[src/rtl/pulse_channel_pkg.sv]
// Shared types for the pulse channel: FSM states, duty codes and the duty threshold table.
package pulse_channel_pkg;

    localparam int unsigned DUTY_IDX_W = 3;

    typedef enum logic {
        ST_IDLE = 1'b0,
        ST_PLAY = 1'b1
    } state_t;

    typedef enum logic [1:0] {
        DUTY_12 = 2'b00,
        DUTY_25 = 2'b01,
        DUTY_50 = 2'b10,
        DUTY_75 = 2'b11
    } duty_t;

    // Number of high eighths of the waveform for each duty code.
    function automatic logic [DUTY_IDX_W-1:0] duty_threshold(input duty_t duty);
        case (duty)
            DUTY_12: return 3'd1;
            DUTY_25: return 3'd2;
            DUTY_50: return 3'd4;
            default: return 3'd6;
        endcase
    endfunction

    function automatic logic duty_high(input logic [DUTY_IDX_W-1:0] top3, input duty_t duty);
        return top3 < duty_threshold(duty);
    endfunction

endpackage

[src/rtl/pulse_channel_envelope.sv]
// Decaying volume envelope: level steps down every 'period' ticks, optionally looping.
module pulse_channel_envelope
    import pulse_channel_pkg::*;
#(
    parameter int unsigned OUT_WIDTH = 9,
    parameter int unsigned ENV_PER_W = 4
) (
    input  logic                 clk,
    input  logic                 rst_n,
    input  logic                 trigger,
    input  logic                 step,
    input  logic [OUT_WIDTH-1:0] volume,
    input  logic [ENV_PER_W-1:0] period,
    input  logic                 loop,
    output logic [OUT_WIDTH-1:0] level,
    output logic                 done_c
);

    logic [ENV_PER_W-1:0] env_cnt;
    logic [ENV_PER_W-1:0] env_cnt_nxt;
    logic [ENV_PER_W-1:0] period_q;
    logic                 loop_q;
    logic [OUT_WIDTH-1:0] level_nxt;

    // Without loop the note ends on the step that takes the level to zero.
    always_comb begin
        level_nxt   = level;
        env_cnt_nxt = env_cnt;
        done_c      = 1'b0;
        if (trigger) begin
            level_nxt   = volume;
            env_cnt_nxt = period;
        end else if (step && (period_q != '0)) begin
            if (env_cnt <= ENV_PER_W'(1)) begin
                env_cnt_nxt = period_q;
                if (level == '0) begin
                    if (loop_q) begin
                        level_nxt = volume;
                    end else begin
                        done_c = 1'b1;
                    end
                end else begin
                    level_nxt = level - OUT_WIDTH'(1);
                    done_c    = !loop_q && (level == OUT_WIDTH'(1));
                end
            end else begin
                env_cnt_nxt = env_cnt - ENV_PER_W'(1);
            end
        end
    end

    always_ff @(posedge clk or negedge rst_n) begin
        if (!rst_n) begin
            level    <= '0;
            env_cnt  <= '0;
            period_q <= '0;
            loop_q   <= 1'b0;
        end else begin
            level   <= level_nxt;
            env_cnt <= env_cnt_nxt;
            if (trigger) begin
                period_q <= period;
                loop_q   <= loop;
            end
        end
    end

endmodule

[src/rtl/pulse_channel.sv]
// Pulse-wave voice: phase accumulator, 4 duty cycles, envelope and length counter.
// Optional frequency sweep is built when PULSE_CHANNEL_SWEEP_EN is defined.
module pulse_channel
    import pulse_channel_pkg::*;
#(
    parameter int unsigned PHASE_WIDTH = 32,
    parameter int unsigned OUT_WIDTH   = 9,
    parameter int unsigned ENV_PER_W   = 4,
    parameter int unsigned LEN_WIDTH   = 8
) (
    input  logic                   i_clk,
    input  logic                   i_rst_n,
    input  logic                   i_tick_stb,
    input  logic                   i_trigger,
    input  logic [PHASE_WIDTH-1:0] i_phase_delta,
    input  logic                   i_phase_delta_vld,
    input  logic [1:0]             i_duty,
    input  logic [OUT_WIDTH-1:0]   i_volume,
    input  logic [ENV_PER_W-1:0]   i_env_period,
    input  logic                   i_env_loop,
    input  logic [LEN_WIDTH-1:0]   i_len,
    input  logic                   i_len_en,
`ifdef PULSE_CHANNEL_SWEEP_EN
    input  logic                   i_sweep_en,
    input  logic                   i_sweep_neg,
    input  logic [4:0]             i_sweep_shift,
    input  logic [2:0]             i_sweep_period,
`endif
    output logic [OUT_WIDTH-1:0]   o_output,
    output logic                   o_frame_pulse,
    output logic                   o_active
);

    state_t                 state;
    state_t                 state_nxt;
    logic [PHASE_WIDTH-1:0] phase;
    logic [PHASE_WIDTH-1:0] delta;
    logic [PHASE_WIDTH-1:0] delta_nxt;
    logic [LEN_WIDTH-1:0]   len_cnt;
    logic [LEN_WIDTH-1:0]   len_cnt_nxt;
    duty_t                  duty_q;
    logic                   len_en_q;
    logic [OUT_WIDTH-1:0]   level;
    logic [OUT_WIDTH-1:0]   sample_c;
    logic                   tick_play_c;
    logic                   restart_c;
    logic                   env_done_c;
    logic                   len_expire_c;
    logic                   sweep_ovf_c;

    // A trigger swallows any tick in the same cycle.
    assign tick_play_c = i_tick_stb && (state == ST_PLAY) && !i_trigger;
    assign restart_c   = i_trigger && !(i_len_en && (i_len == '0));

    pulse_channel_envelope #(
        .OUT_WIDTH (OUT_WIDTH),
        .ENV_PER_W (ENV_PER_W)
    ) u_envelope (
        .clk     (i_clk),
        .rst_n   (i_rst_n),
        .trigger (i_trigger),
        .step    (tick_play_c),
        .volume  (i_volume),
        .period  (i_env_period),
        .loop    (i_env_loop),
        .level   (level),
        .done_c  (env_done_c)
    );

    // Length counter: expiry is the 1 -> 0 transition on a tick.
    always_comb begin
        len_cnt_nxt  = len_cnt;
        len_expire_c = 1'b0;
        if (i_trigger) begin
            len_cnt_nxt = i_len;
        end else if (tick_play_c && len_en_q && (len_cnt != '0)) begin
            len_cnt_nxt  = len_cnt - LEN_WIDTH'(1);
            len_expire_c = (len_cnt == LEN_WIDTH'(1));
        end
    end

`ifdef PULSE_CHANNEL_SWEEP_EN
    logic [2:0]             sweep_cnt;
    logic [2:0]             sweep_cnt_nxt;
    logic [PHASE_WIDTH-1:0] sweep_step_c;
    logic [PHASE_WIDTH:0]   sweep_sum_c;
    logic                   sweep_apply_c;

    // Sweep adjusts delta by a shifted copy of itself; an upward carry mutes the note.
    always_comb begin
        sweep_cnt_nxt = sweep_cnt;
        sweep_apply_c = 1'b0;
        sweep_ovf_c   = 1'b0;
        delta_nxt     = delta;
        sweep_step_c  = delta >> i_sweep_shift;
        sweep_sum_c   = {1'b0, delta} + {1'b0, sweep_step_c};
        if (i_trigger) begin
            sweep_cnt_nxt = i_sweep_period;
        end else if (tick_play_c && i_sweep_en) begin
            if (sweep_cnt <= 3'd1) begin
                sweep_cnt_nxt = i_sweep_period;
                sweep_apply_c = (i_sweep_shift != '0);
            end else begin
                sweep_cnt_nxt = sweep_cnt - 3'd1;
            end
        end
        sweep_ovf_c = sweep_apply_c && !i_sweep_neg && sweep_sum_c[PHASE_WIDTH];
        if (i_phase_delta_vld) begin
            delta_nxt = i_phase_delta;
        end else if (sweep_apply_c && !sweep_ovf_c) begin
            delta_nxt = i_sweep_neg ? (delta - sweep_step_c) : sweep_sum_c[PHASE_WIDTH-1:0];
        end
    end

    always_ff @(posedge i_clk or negedge i_rst_n) begin
        if (!i_rst_n) begin
            sweep_cnt <= '0;
        end else begin
            sweep_cnt <= sweep_cnt_nxt;
        end
    end
`else
    assign sweep_ovf_c = 1'b0;

    always_comb begin
        delta_nxt = i_phase_delta_vld ? i_phase_delta : delta;
    end
`endif

    always_ff @(posedge i_clk or negedge i_rst_n) begin
        if (!i_rst_n) begin
            state <= ST_IDLE;
        end else begin
            state <= state_nxt;
        end
    end

    // Next state and sample level; a trigger always wins over end-of-note events.
    always_comb begin
        state_nxt = state;
        sample_c  = '0;
        case (state)
            ST_IDLE: begin
                if (restart_c) begin
                    state_nxt = ST_PLAY;
                end
            end
            ST_PLAY: begin
                if (duty_high(phase[PHASE_WIDTH-1 -: DUTY_IDX_W], duty_q)) begin
                    sample_c = level;
                end
                if (i_trigger) begin
                    state_nxt = restart_c ? ST_PLAY : ST_IDLE;
                end else if (len_expire_c || env_done_c || sweep_ovf_c) begin
                    state_nxt = ST_IDLE;
                end
            end
            default: state_nxt = ST_IDLE;
        endcase
    end

    always_ff @(posedge i_clk or negedge i_rst_n) begin
        if (!i_rst_n) begin
            phase    <= '0;
            delta    <= '0;
            len_cnt  <= '0;
            duty_q   <= DUTY_12;
            len_en_q <= 1'b0;
            o_output <= '0;
        end else begin
            phase    <= i_trigger ? '0 : (phase + delta);
            delta    <= delta_nxt;
            len_cnt  <= len_cnt_nxt;
            o_output <= sample_c;
            if (i_trigger) begin
                duty_q   <= duty_t'(i_duty);
                len_en_q <= i_len_en;
            end
        end
    end

    assign o_frame_pulse = phase[PHASE_WIDTH-1];
    assign o_active      = (state == ST_PLAY);

endmodule

[config.mk]
export PLATFORM = asap7
export DESIGN_NAME = pulse_channel
export DESIGN_NICKNAME = d
export VERILOG_FILES = /design/src/rtl/pulse_channel_pkg.sv /design/src/rtl/pulse_channel_envelope.sv /design/src/rtl/pulse_channel.sv
export SDC_FILE = /design/constraint.sdc
export NUM_CORES = 1
export LEC_CHECK = 0
export BUFFER_PORTS_ARGS = -buffer_cell BUFx4_ASAP7_75t_R
export CAP_MARGIN = 20
export CORE_MARGIN = 1
export CORE_UTILIZATION = 55
export CORNER = TC
export CTS_BUF_LIST = BUFx4_ASAP7_75t_R BUFx8_ASAP7_75t_R
export DETAILED_ROUTE_END_ITERATION = 6
export MAX_ROUTING_LAYER = M5
export PLACE_DENSITY = 0.76
export SLEW_MARGIN = 20
export SYNTH_ARGS = -nofsm -noshare
export SYNTH_HDL_FRONTEND = slang
export SYNTH_HIERARCHICAL = 1
export SYNTH_MINIMUM_KEEP_SIZE = 0
export SYNTH_SLANG_ARGS = --single-unit
[constraint.sdc]
# times in ps, capacitances in fF
create_clock -name i_clk -period 460 [get_ports i_clk]
set_clock_uncertainty 15 [all_clocks]
set_input_delay 69 -clock i_clk [delete_from_list [all_inputs] [get_ports i_clk]]
set_output_delay 69 -clock i_clk [all_outputs]
set_load 2 [all_outputs]
==> results of run 1 <==
[kinds of logic after synthesis]
| kind of cell | after synthesis | synth area share [%] |
|---|---|---|
| other cells | 2 | 0.0827 |
| flops | 103 | 36.9 |
| buf+inv | 68 | 3.79 |
| simple gates | 278 | 24.4 |
| xor+xnor | 71 | 10.9 |
| compound gates | 195 | 21.4 |
| fa+ha+maj | 20 | 2.55 |
[per-stage QoR]
| step | util [%] | total power (W) | cell area, um2 |
|---|---|---|---|
| 2_1_floorplan | - | 0.000901 | 110 |
| 3_3_place_gp | 62.4 | 0.000980 | 119 |
| 3_5_place_dp | 62.4 | 0.000987 | 119 |
| 4_1_cts | 63.3 | 0.00113 | 120 |
| 5_1_grt | 63.3 | 0.00117 | 120 |
| 6_report | 63.3 | 0.00113 | 120 |
[final timing paths]
check,start,slack [ps],to
max,delta[0],76,phase[26]
min,i_rst_n,-4,delta[20]
max reg2reg,delta[0],76,phase[26]
min reg2reg,u_envelope/period_q[1],46,u_envelope/period_q[1]
max in group asynchronous,i_rst_n,319,len_en_q
min in group i_clk,i_phase_delta[4],9,delta[4]
[where the power goes]
part           internal [W]  leakage, nW  switching (W)
Clock             0.0000599         2.00      0.0000858
Sequential         0.000297         17.5      0.0000814
Combinational      0.000330         62.7       0.000277
[sequential cells by signal (all words and copies together), names as in the netlist]
register             flops
delta                   32
u_envelope/loop_q        1
u_envelope/level         9
o_active                 1
o_output                 9
len_cnt                  8
u_envelope/period_q      4
len_en_q                 1
phase                   32
u_envelope/env_cnt       4
duty_q                   2
[layer usage]
layer / up-vias / track usage (%) / part of all wire, % / wire length (um)
M7: - / - / 0 / 0
M6: 0 / - / 0 / 0
M5: 0 / 2.01 / 2.9 / 58
M4: 58 / 1.98 / 7.8 / 155
M3: 383 / 20.2 / 50 / 996
M2: 4109 / 24.3 / 39 / 780
M1: 2792 / - / - / -
[placed cells by master, fill, tap and decap left out, drive strengths merged, types with 3 or more instances in the layout]
cell type  count
DFFASRHQN    103
TIEHI        103
BUF           89
AO21          68
AND2          58
NOR2          48
INV           45
NAND2         40
XNOR2         40
OA21          39
OR2           36
XOR2          31
OR3           24
AND3          22
OR4           22
MAJ           19
AND4          17
OA211         15
AOI21         12
OAI21         12
OA22           8
AO32           8
AOI211         5
NAND3          5
AO221          4
AO211          4
AO22           4
OA31           3
AOI22          3
AOI221         3
AND5           3
[final cells by class]
type	instances	area (um2)
Timing Repair Buffer	76	7.76
Tap cell	102	2.97
Fill cell	1030	69.9
Clock inverter	3	0.204
Clock buffer	13	1.47
Tie cell	103	4.51
Inverter	42	1.84
Sequential cell	103	39.0
Multi-Input combinational cell	564	62.6
==> results by group, run 1 <==
Drt
  – DR DRC count: 0
  – DRC marker count from the first detailed-route iteration: between 150 and 200
  – Routed wire length: between 1500 and 2000 um
  – DR vias: 7,342
  – Drt via density: 7.30
  – 1st-pass router iterations: 4
  – WL per Instance: 1.98 um
  – Number of nets with antenna violations after routing: 0

Worst setup path
  – Crit-path leading delay family: compound AO/OA/AOI/OAI gates
  – Critical Path Sink Type: register
  – Critical Setup Path Class: reg -> reg
  – Ordered list of cells on the worst path: OR2x2 -> FAx1 -> INVx1 -> AO221x1 -> AO21x1 -> OA21x2 -> OR4x1 -> AND2x2 -> OAI21x1
  – Max Fanout on Critical Path: 4
  – Required @ worst endpoint: ~500 ps
  – Data arrival time of the worst path: about 420 ps
  – Total stage count of the critical path: 9
  – Highest-delay cell along the critical path: DFFASRHQNx1
  – Worst stage delay on the critical path: between 70 and 80 ps
  – Critical path buffers and inverters: 1
  – FF-to-FF path depth: 9
  – Critical path startpoint category: register

Logic synthesis
  – Most numerous cell in the Yosys netlist: DFFASRHQNx1
  – Share of the synthesized area in the top cell type: between 30% and 40%
  – Post-synthesis instance area: 106 um2
  – Syn. warnings: 33
  – Mean instance size in the synthesized netlist: roughly 0.14 um2
  – Top cells by count, synth: DFFASRHQNx1, AO21x1, AND2x2
  – Flip-flop cell with the highest count after synthesis: DFFASRHQNx1
  – #FFs+latches synth: 103
  – Number of instances in the synthesized netlist: roughly 740
  – Synth area leaders: DFFASRHQNx1, AO21x1, XNOR2x2
  – Post-synth top area cell: DFFASRHQNx1
  – Async set or reset register ratio after synthesis: 100%
  – Proportion of synthesized chip area in sequential cells: between 30% and 40%
  – Number of unique standard cell types used by synthesis: between 40 and 50

STA
  – Fmax: ~2600 MHz
  – Total setup violations reported at the end of the flow: 0
  – RSZ-0062 raised after global routing: no
  – Slew Viols, Final: 0
  – Crit share post-route: ~84%
  – Final hold violation count: 1
  – Actual slew at the worst max-slew pin: roughly 230 ps
  – Post-layout min period: 384 ps
  – Max-slew headroom: approximately 29%
  – Worst slack on hold paths: -3.79 ps
  – Worst setup margin: 75.7 ps
  – Sum of negative setup slack: 0 ps

Finish
  – Final layout net count: roughly 960
  – Area growth from synthesis to layout: 13.9%
  – Layout cell share with drive strength beyond 1: roughly two fifths
  – Number of standard cells in the final layout excluding fillers: roughly 1,000
  – Number of antenna cells inserted: 0

Global routing
  – Pin count of the biggest net entering global routing: 68
  – Global-route wire length before repair: 3290 um
  – Number of global-route vias before repair: 6,798
  – Remaining global-route overflow: 0
  – Overall track demand over capacity in global routing: approximately an eighth

Power and ir drop
  – Power Density: about 9400 nW/um2
  – Leakage power figure: between 80 and 90 nW
  – Worst vdd ir: 0.00252 V

Flow run
  – Number of maximum-capacitance constraint violations: 0

Floorplanning
  – Initial Utilization: ~56%
  – Die Area: between 200 and 300 um2
  – Height of the chip: around 16 um
  – Top-level I/O count: 73
  – Cell row count: just over 50
  – Overall die width: between 15 and 20 um
  – Placeable core area: 190 um2

Clock network
  – Number of buffers created by CTS: 9
  – Number of H-tree branching levels: 3
  – Clk Tree Root Cell: BUFx4
  – Number of gates given a new drive strength after cts: 0
  – Number of hold buffers added after cts: 0
  – Clk buf depth: 2
  – Post-CTS setup repair buffer count: 0
  – Clock network latency to the later pin of the worst-skew pair: 68 ps
  – Number of sinks on the clock net: ~100
  – Clock slew at reported path FFs: approximately 31 ps
  – TritonCTS clock tree: built

Worst hold path
  – Hold WC Path Type: in -> async

Placed design
  – Post-place setup slack: between 80 and 90 ps
  – Detailed-placement wirelength estimate: around 1500 um
  – Placer Congestion: approximately 0.64
  – Placed Cells incl. Taps: between 900 and 1,000
  – Port Buf Inserts: 72

Run status
  – Status: complete, but fails checks
  – Violations in the final reports: hold timing
No activity file was read; power rests on OpenSTA's default activity.
==> run 2, diff against run 1 <==
--- a/config.mk
+++ b/config.mk
@@ -5,6 +5,7 @@
 export SDC_FILE = /design/constraint.sdc
 export NUM_CORES = 1
 export LEC_CHECK = 0
+export ABC_AREA = 1
 export BUFFER_PORTS_ARGS = -buffer_cell BUFx4_ASAP7_75t_R
 export CAP_MARGIN = 20
 export CORE_MARGIN = 1
==> constraint.sdc (replaced) <==
# times in ps, capacitances in fF
create_clock -name i_clk -period 370 [get_ports i_clk]
set_clock_uncertainty 15 [all_clocks]
set_input_delay 55.5 -clock i_clk [delete_from_list [all_inputs] [get_ports i_clk]]
set_output_delay 55.5 -clock i_clk [all_outputs]
set_load 2 [all_outputs]
==> results by group, run 2 <==
Clock network
  – Number of H-tree branching levels: 3 (unchanged)
  – Clock network latency to the later pin of the worst-skew pair: 69 ps (about the same)
  – Number of gates given a new drive strength after cts: 0 (unchanged)
  – Post-CTS setup repair buffer count: 0 (unchanged)
  – Number of buffers created by CTS: 9 (unchanged)
  – Clk buf depth: 2 (unchanged)
  – Number of sinks on the clock net: 103 (unchanged)
  – Clock slew at reported path FFs: 32 ps (about the same)
  – TritonCTS clock tree: built
  – Number of hold buffers added after cts: 47 (+47)
  – Clk Tree Root Cell: BUFx4

Floorplanning
  – Cell row count: 53 (+3.9%)
  – Top-level I/O count: 73 (unchanged)
  – Overall die width: 16.4 um (+3.6%)
  – Initial Utilization: 55.8% (+0.26 points)
  – Placeable core area: 206 um2 (+8.0%)
  – Height of the chip: 16.4 um (+3.6%)
  – Die Area: 270 um2 (+7.4%)

Worst setup path
  – Critical path buffers and inverters: 3 (+2)
  – Critical path startpoint category: register
  – Crit-path most repeated cell: OAI21x1
  – Max Fanout on Critical Path: 4 (unchanged)
  – Highest-delay cell along the critical path: DFFASRHQNx1
  – Critical Setup Path Class: reg -> reg
  – Required @ worst endpoint: 405 ps (-89 ps)
  – Data arrival time of the worst path: 379 ps (-39 ps)
  – Ordered list of cells on the worst path: NOR2x1 -> INVx1 -> FAx1 -> INVx1 -> NOR3x1 -> OAI21x1 -> OAI21x1 -> INVx2 -> OAI21x1 -> OAI21x1 -> NOR2x2
  – Crit-path leading delay family: compound AO/OA/AOI/OAI gates
  – Worst stage delay on the critical path: 71 ps (-9 ps)
  – Critical Path Sink Type: register

Logic synthesis
  – Post-synth top area cell: DFFASRHQNx1
  – #FFs+latches synth: 103 (unchanged)
  – Number of unique standard cell types used by synthesis: 41 (-13%)
  – Async set or reset register ratio after synthesis: 100% (unchanged)
  – Top cells by count, synth: NOR2x1, DFFASRHQNx1, INVx1, NAND2x1, OAI21x1
  – Number of instances in the synthesized netlist: 885 (+20%)
  – Flip-flop cell with the highest count after synthesis: DFFASRHQNx1
  – Most numerous cell in the Yosys netlist: NOR2x1
  – Proportion of synthesized chip area in sequential cells: 34.0% (-2.9 points)
  – Syn. warnings: 33 (unchanged)
  – Share of the synthesized area in the top cell type: 34.0% (-2.9 points)
  – Mean instance size in the synthesized netlist: 0.130 um2 (-9.7%)
  – Post-synthesis instance area: 115 um2 (+8.5%)
  – Synth area leaders: DFFASRHQNx1, NOR2x1, OAI21x1

Drt
  – Wire length on M3: 1020 um (+2.4%)
  – DR vias: 7,810 (+6.4%)
  – DR DRC count: 0 (unchanged)
  – M2 routed wirelength after detailed routing: 822 um (+5.4%)
  – Drt via density: 6.42 (-12%)
  – 1st-pass router iterations: 4 (unchanged)
  – WL per Instance: 1.68 um (-15%)
  – DRC marker count from the first detailed-route iteration: 185 (+6.3%)
  – Routed wire length: 2040 um (+2.7%)
  – Top metal layer carrying routed signals: M5
  – Number of nets with antenna violations after routing: 0 (unchanged)
  – Routed length on M4: 147 um (-5.2%)

STA
  – Fmax: 2910 MHz (+12%)
  – Slew Viols, Final: 0 (unchanged)
  – Final hold violation count: 0 (-1)
  – Actual slew at the worst max-slew pin: 167 ps (-59.3 ps)
  – RSZ-0062 raised after global routing: no
  – Max-slew headroom: 47.7% (+19 points)
  – Total setup violations reported at the end of the flow: 0 (unchanged)
  – Post-layout min period: 344 ps (-40.3 ps)
  – Sum of negative setup slack: 0 ps (unchanged)
  – Crit share post-route: 93.0% (+9.4 points)

Placed design
  – Placer Congestion: 0.648 (+1.4%)
  – Port Buf Inserts: 72 (unchanged)
  – Detailed-placement wirelength estimate: 1600 um (+5.2%)
  – Area after DPL: 129 um2 (+8.6%)

Finish
  – Final layout net count: 1,169 (+22%)
  – Number of antenna cells inserted: 0 (unchanged)
  – Area growth from synthesis to layout: 16.8%
  – Leading cell type in the layout, fill and taps excluded: NOR2x1
  – Registers with the highest flip-flop counts: delta x32, phase x32
  – Leading cell types in the layout, fill and taps excluded: NOR2x1, DFFASRHQNx1, TIEHIx1, INVx1, NAND2x1
  – Post-route design area: 134 um2 (+11%)
  – Layout cell share with drive strength beyond 1: 26.5% (-12 points)

Global routing
  – Pin count of the biggest net entering global routing: 70 (+2.9%)
  – Global-route wire length before repair: 3410 um (+3.5%)
  – Overall track demand over capacity in global routing: 12.6% (-0.37 points)
  – Number of global-route vias before repair: 7,340 (+8.0%)
  – Remaining global-route overflow: 0 (unchanged)

Power and ir drop
  – Leakage power figure: 89.2 nW (+8.5%)
  – Power Density: 10,600 nW/um2 (+12%)
  – Worst vdd ir: 0.00341 V (+35%)

Flow run
  – Number of maximum-capacitance constraint violations: 0 (unchanged)

Run status
  – Status: finished clean

Worst hold path
  – Hold WC Path Type: in -> reg
run 2: routing by layer:
metal	vias to the layer above	GRT usage, %
M7	-	-
M6	0	-
M5	0	1.97
M4	56	1.90
M3	324	19.7
M2	4267	23.6
M1	3163	-
run 2: worst paths after layout:
| kind | cells after the start | end | startpoint | slack, ps |
|---|---|---|---|---|
| max in group asynchronous | 4 | phase[23] | i_rst_n | 238 |
| max | 11 | phase[26] | phase[0] | 26 |
| min | 2 | len_cnt[2] | i_len[2] | 5 |
| min reg2reg | 1 | len_cnt[4] | len_cnt[4] | 47 |
| min in group asynchronous | 3 | delta[10] | i_rst_n | 8 |
| max reg2reg | 11 | phase[26] | phase[0] | 26 |
run 2: where the power goes:
group / switching, W / leakage (nW) / total, W / internal [W]
logic: 0.000480 / 69.9 / 0.000805 / 0.000326
clock network: 0.000112 / 1.87 / 0.000176 / 0.0000636
registers: 0.0000840 / 17.4 / 0.000433 / 0.000349
total: 0.000676 / 89.2 / 0.00141 / 0.000739
run 2: stage by stage:
| stage | hold WS [ps] | cells | worst slack [ps] | total power [W] | util, % |
|---|---|---|---|---|---|
| 2_1_floorplan | 19.3 | 986 | 38.2 | 0.00113 | - |
| 5_1_grt | 0.195 | 1217 | 8.58 | 0.00147 | 65.2 |
| 4_1_cts | 2.16 | 1217 | 23.4 | 0.00142 | 65.2 |
| 3_3_place_gp | 47.6 | 1154 | 32.0 | 0.00123 | 62.8 |
| 6_report | 5.09 | 1217 | 25.9 | 0.00141 | 65.2 |
| 3_5_place_dp | 48.2 | 1154 | 28.8 | 0.00124 | 62.8 |
run 2: cell families after synthesis:
| kind of cell | share of synthesized area, % |
|---|---|
| buffers and inverters | 5.41 |
| DFF | 34.0 |
| adders and majority gates | 0.178 |
| AOI/OAI and AO/OA | 22.6 |
| and+or+nand+nor | 31.0 |
| xor gates and xnor gates | 6.73 |
| other | 0.0762 |
run 2: final cells by class:
type | count | area, um2
tap | 106 | 3.09
fill | 1161 | 71.5
clock inverter | 5 | 0.394
inverter | 108 | 4.88
clock buffer | 11 | 1.20
multi-input combinational | 655 | 69.4
sequential | 103 | 39.0
timing repair buffer | 126 | 11.5
tie | 103 | 4.51
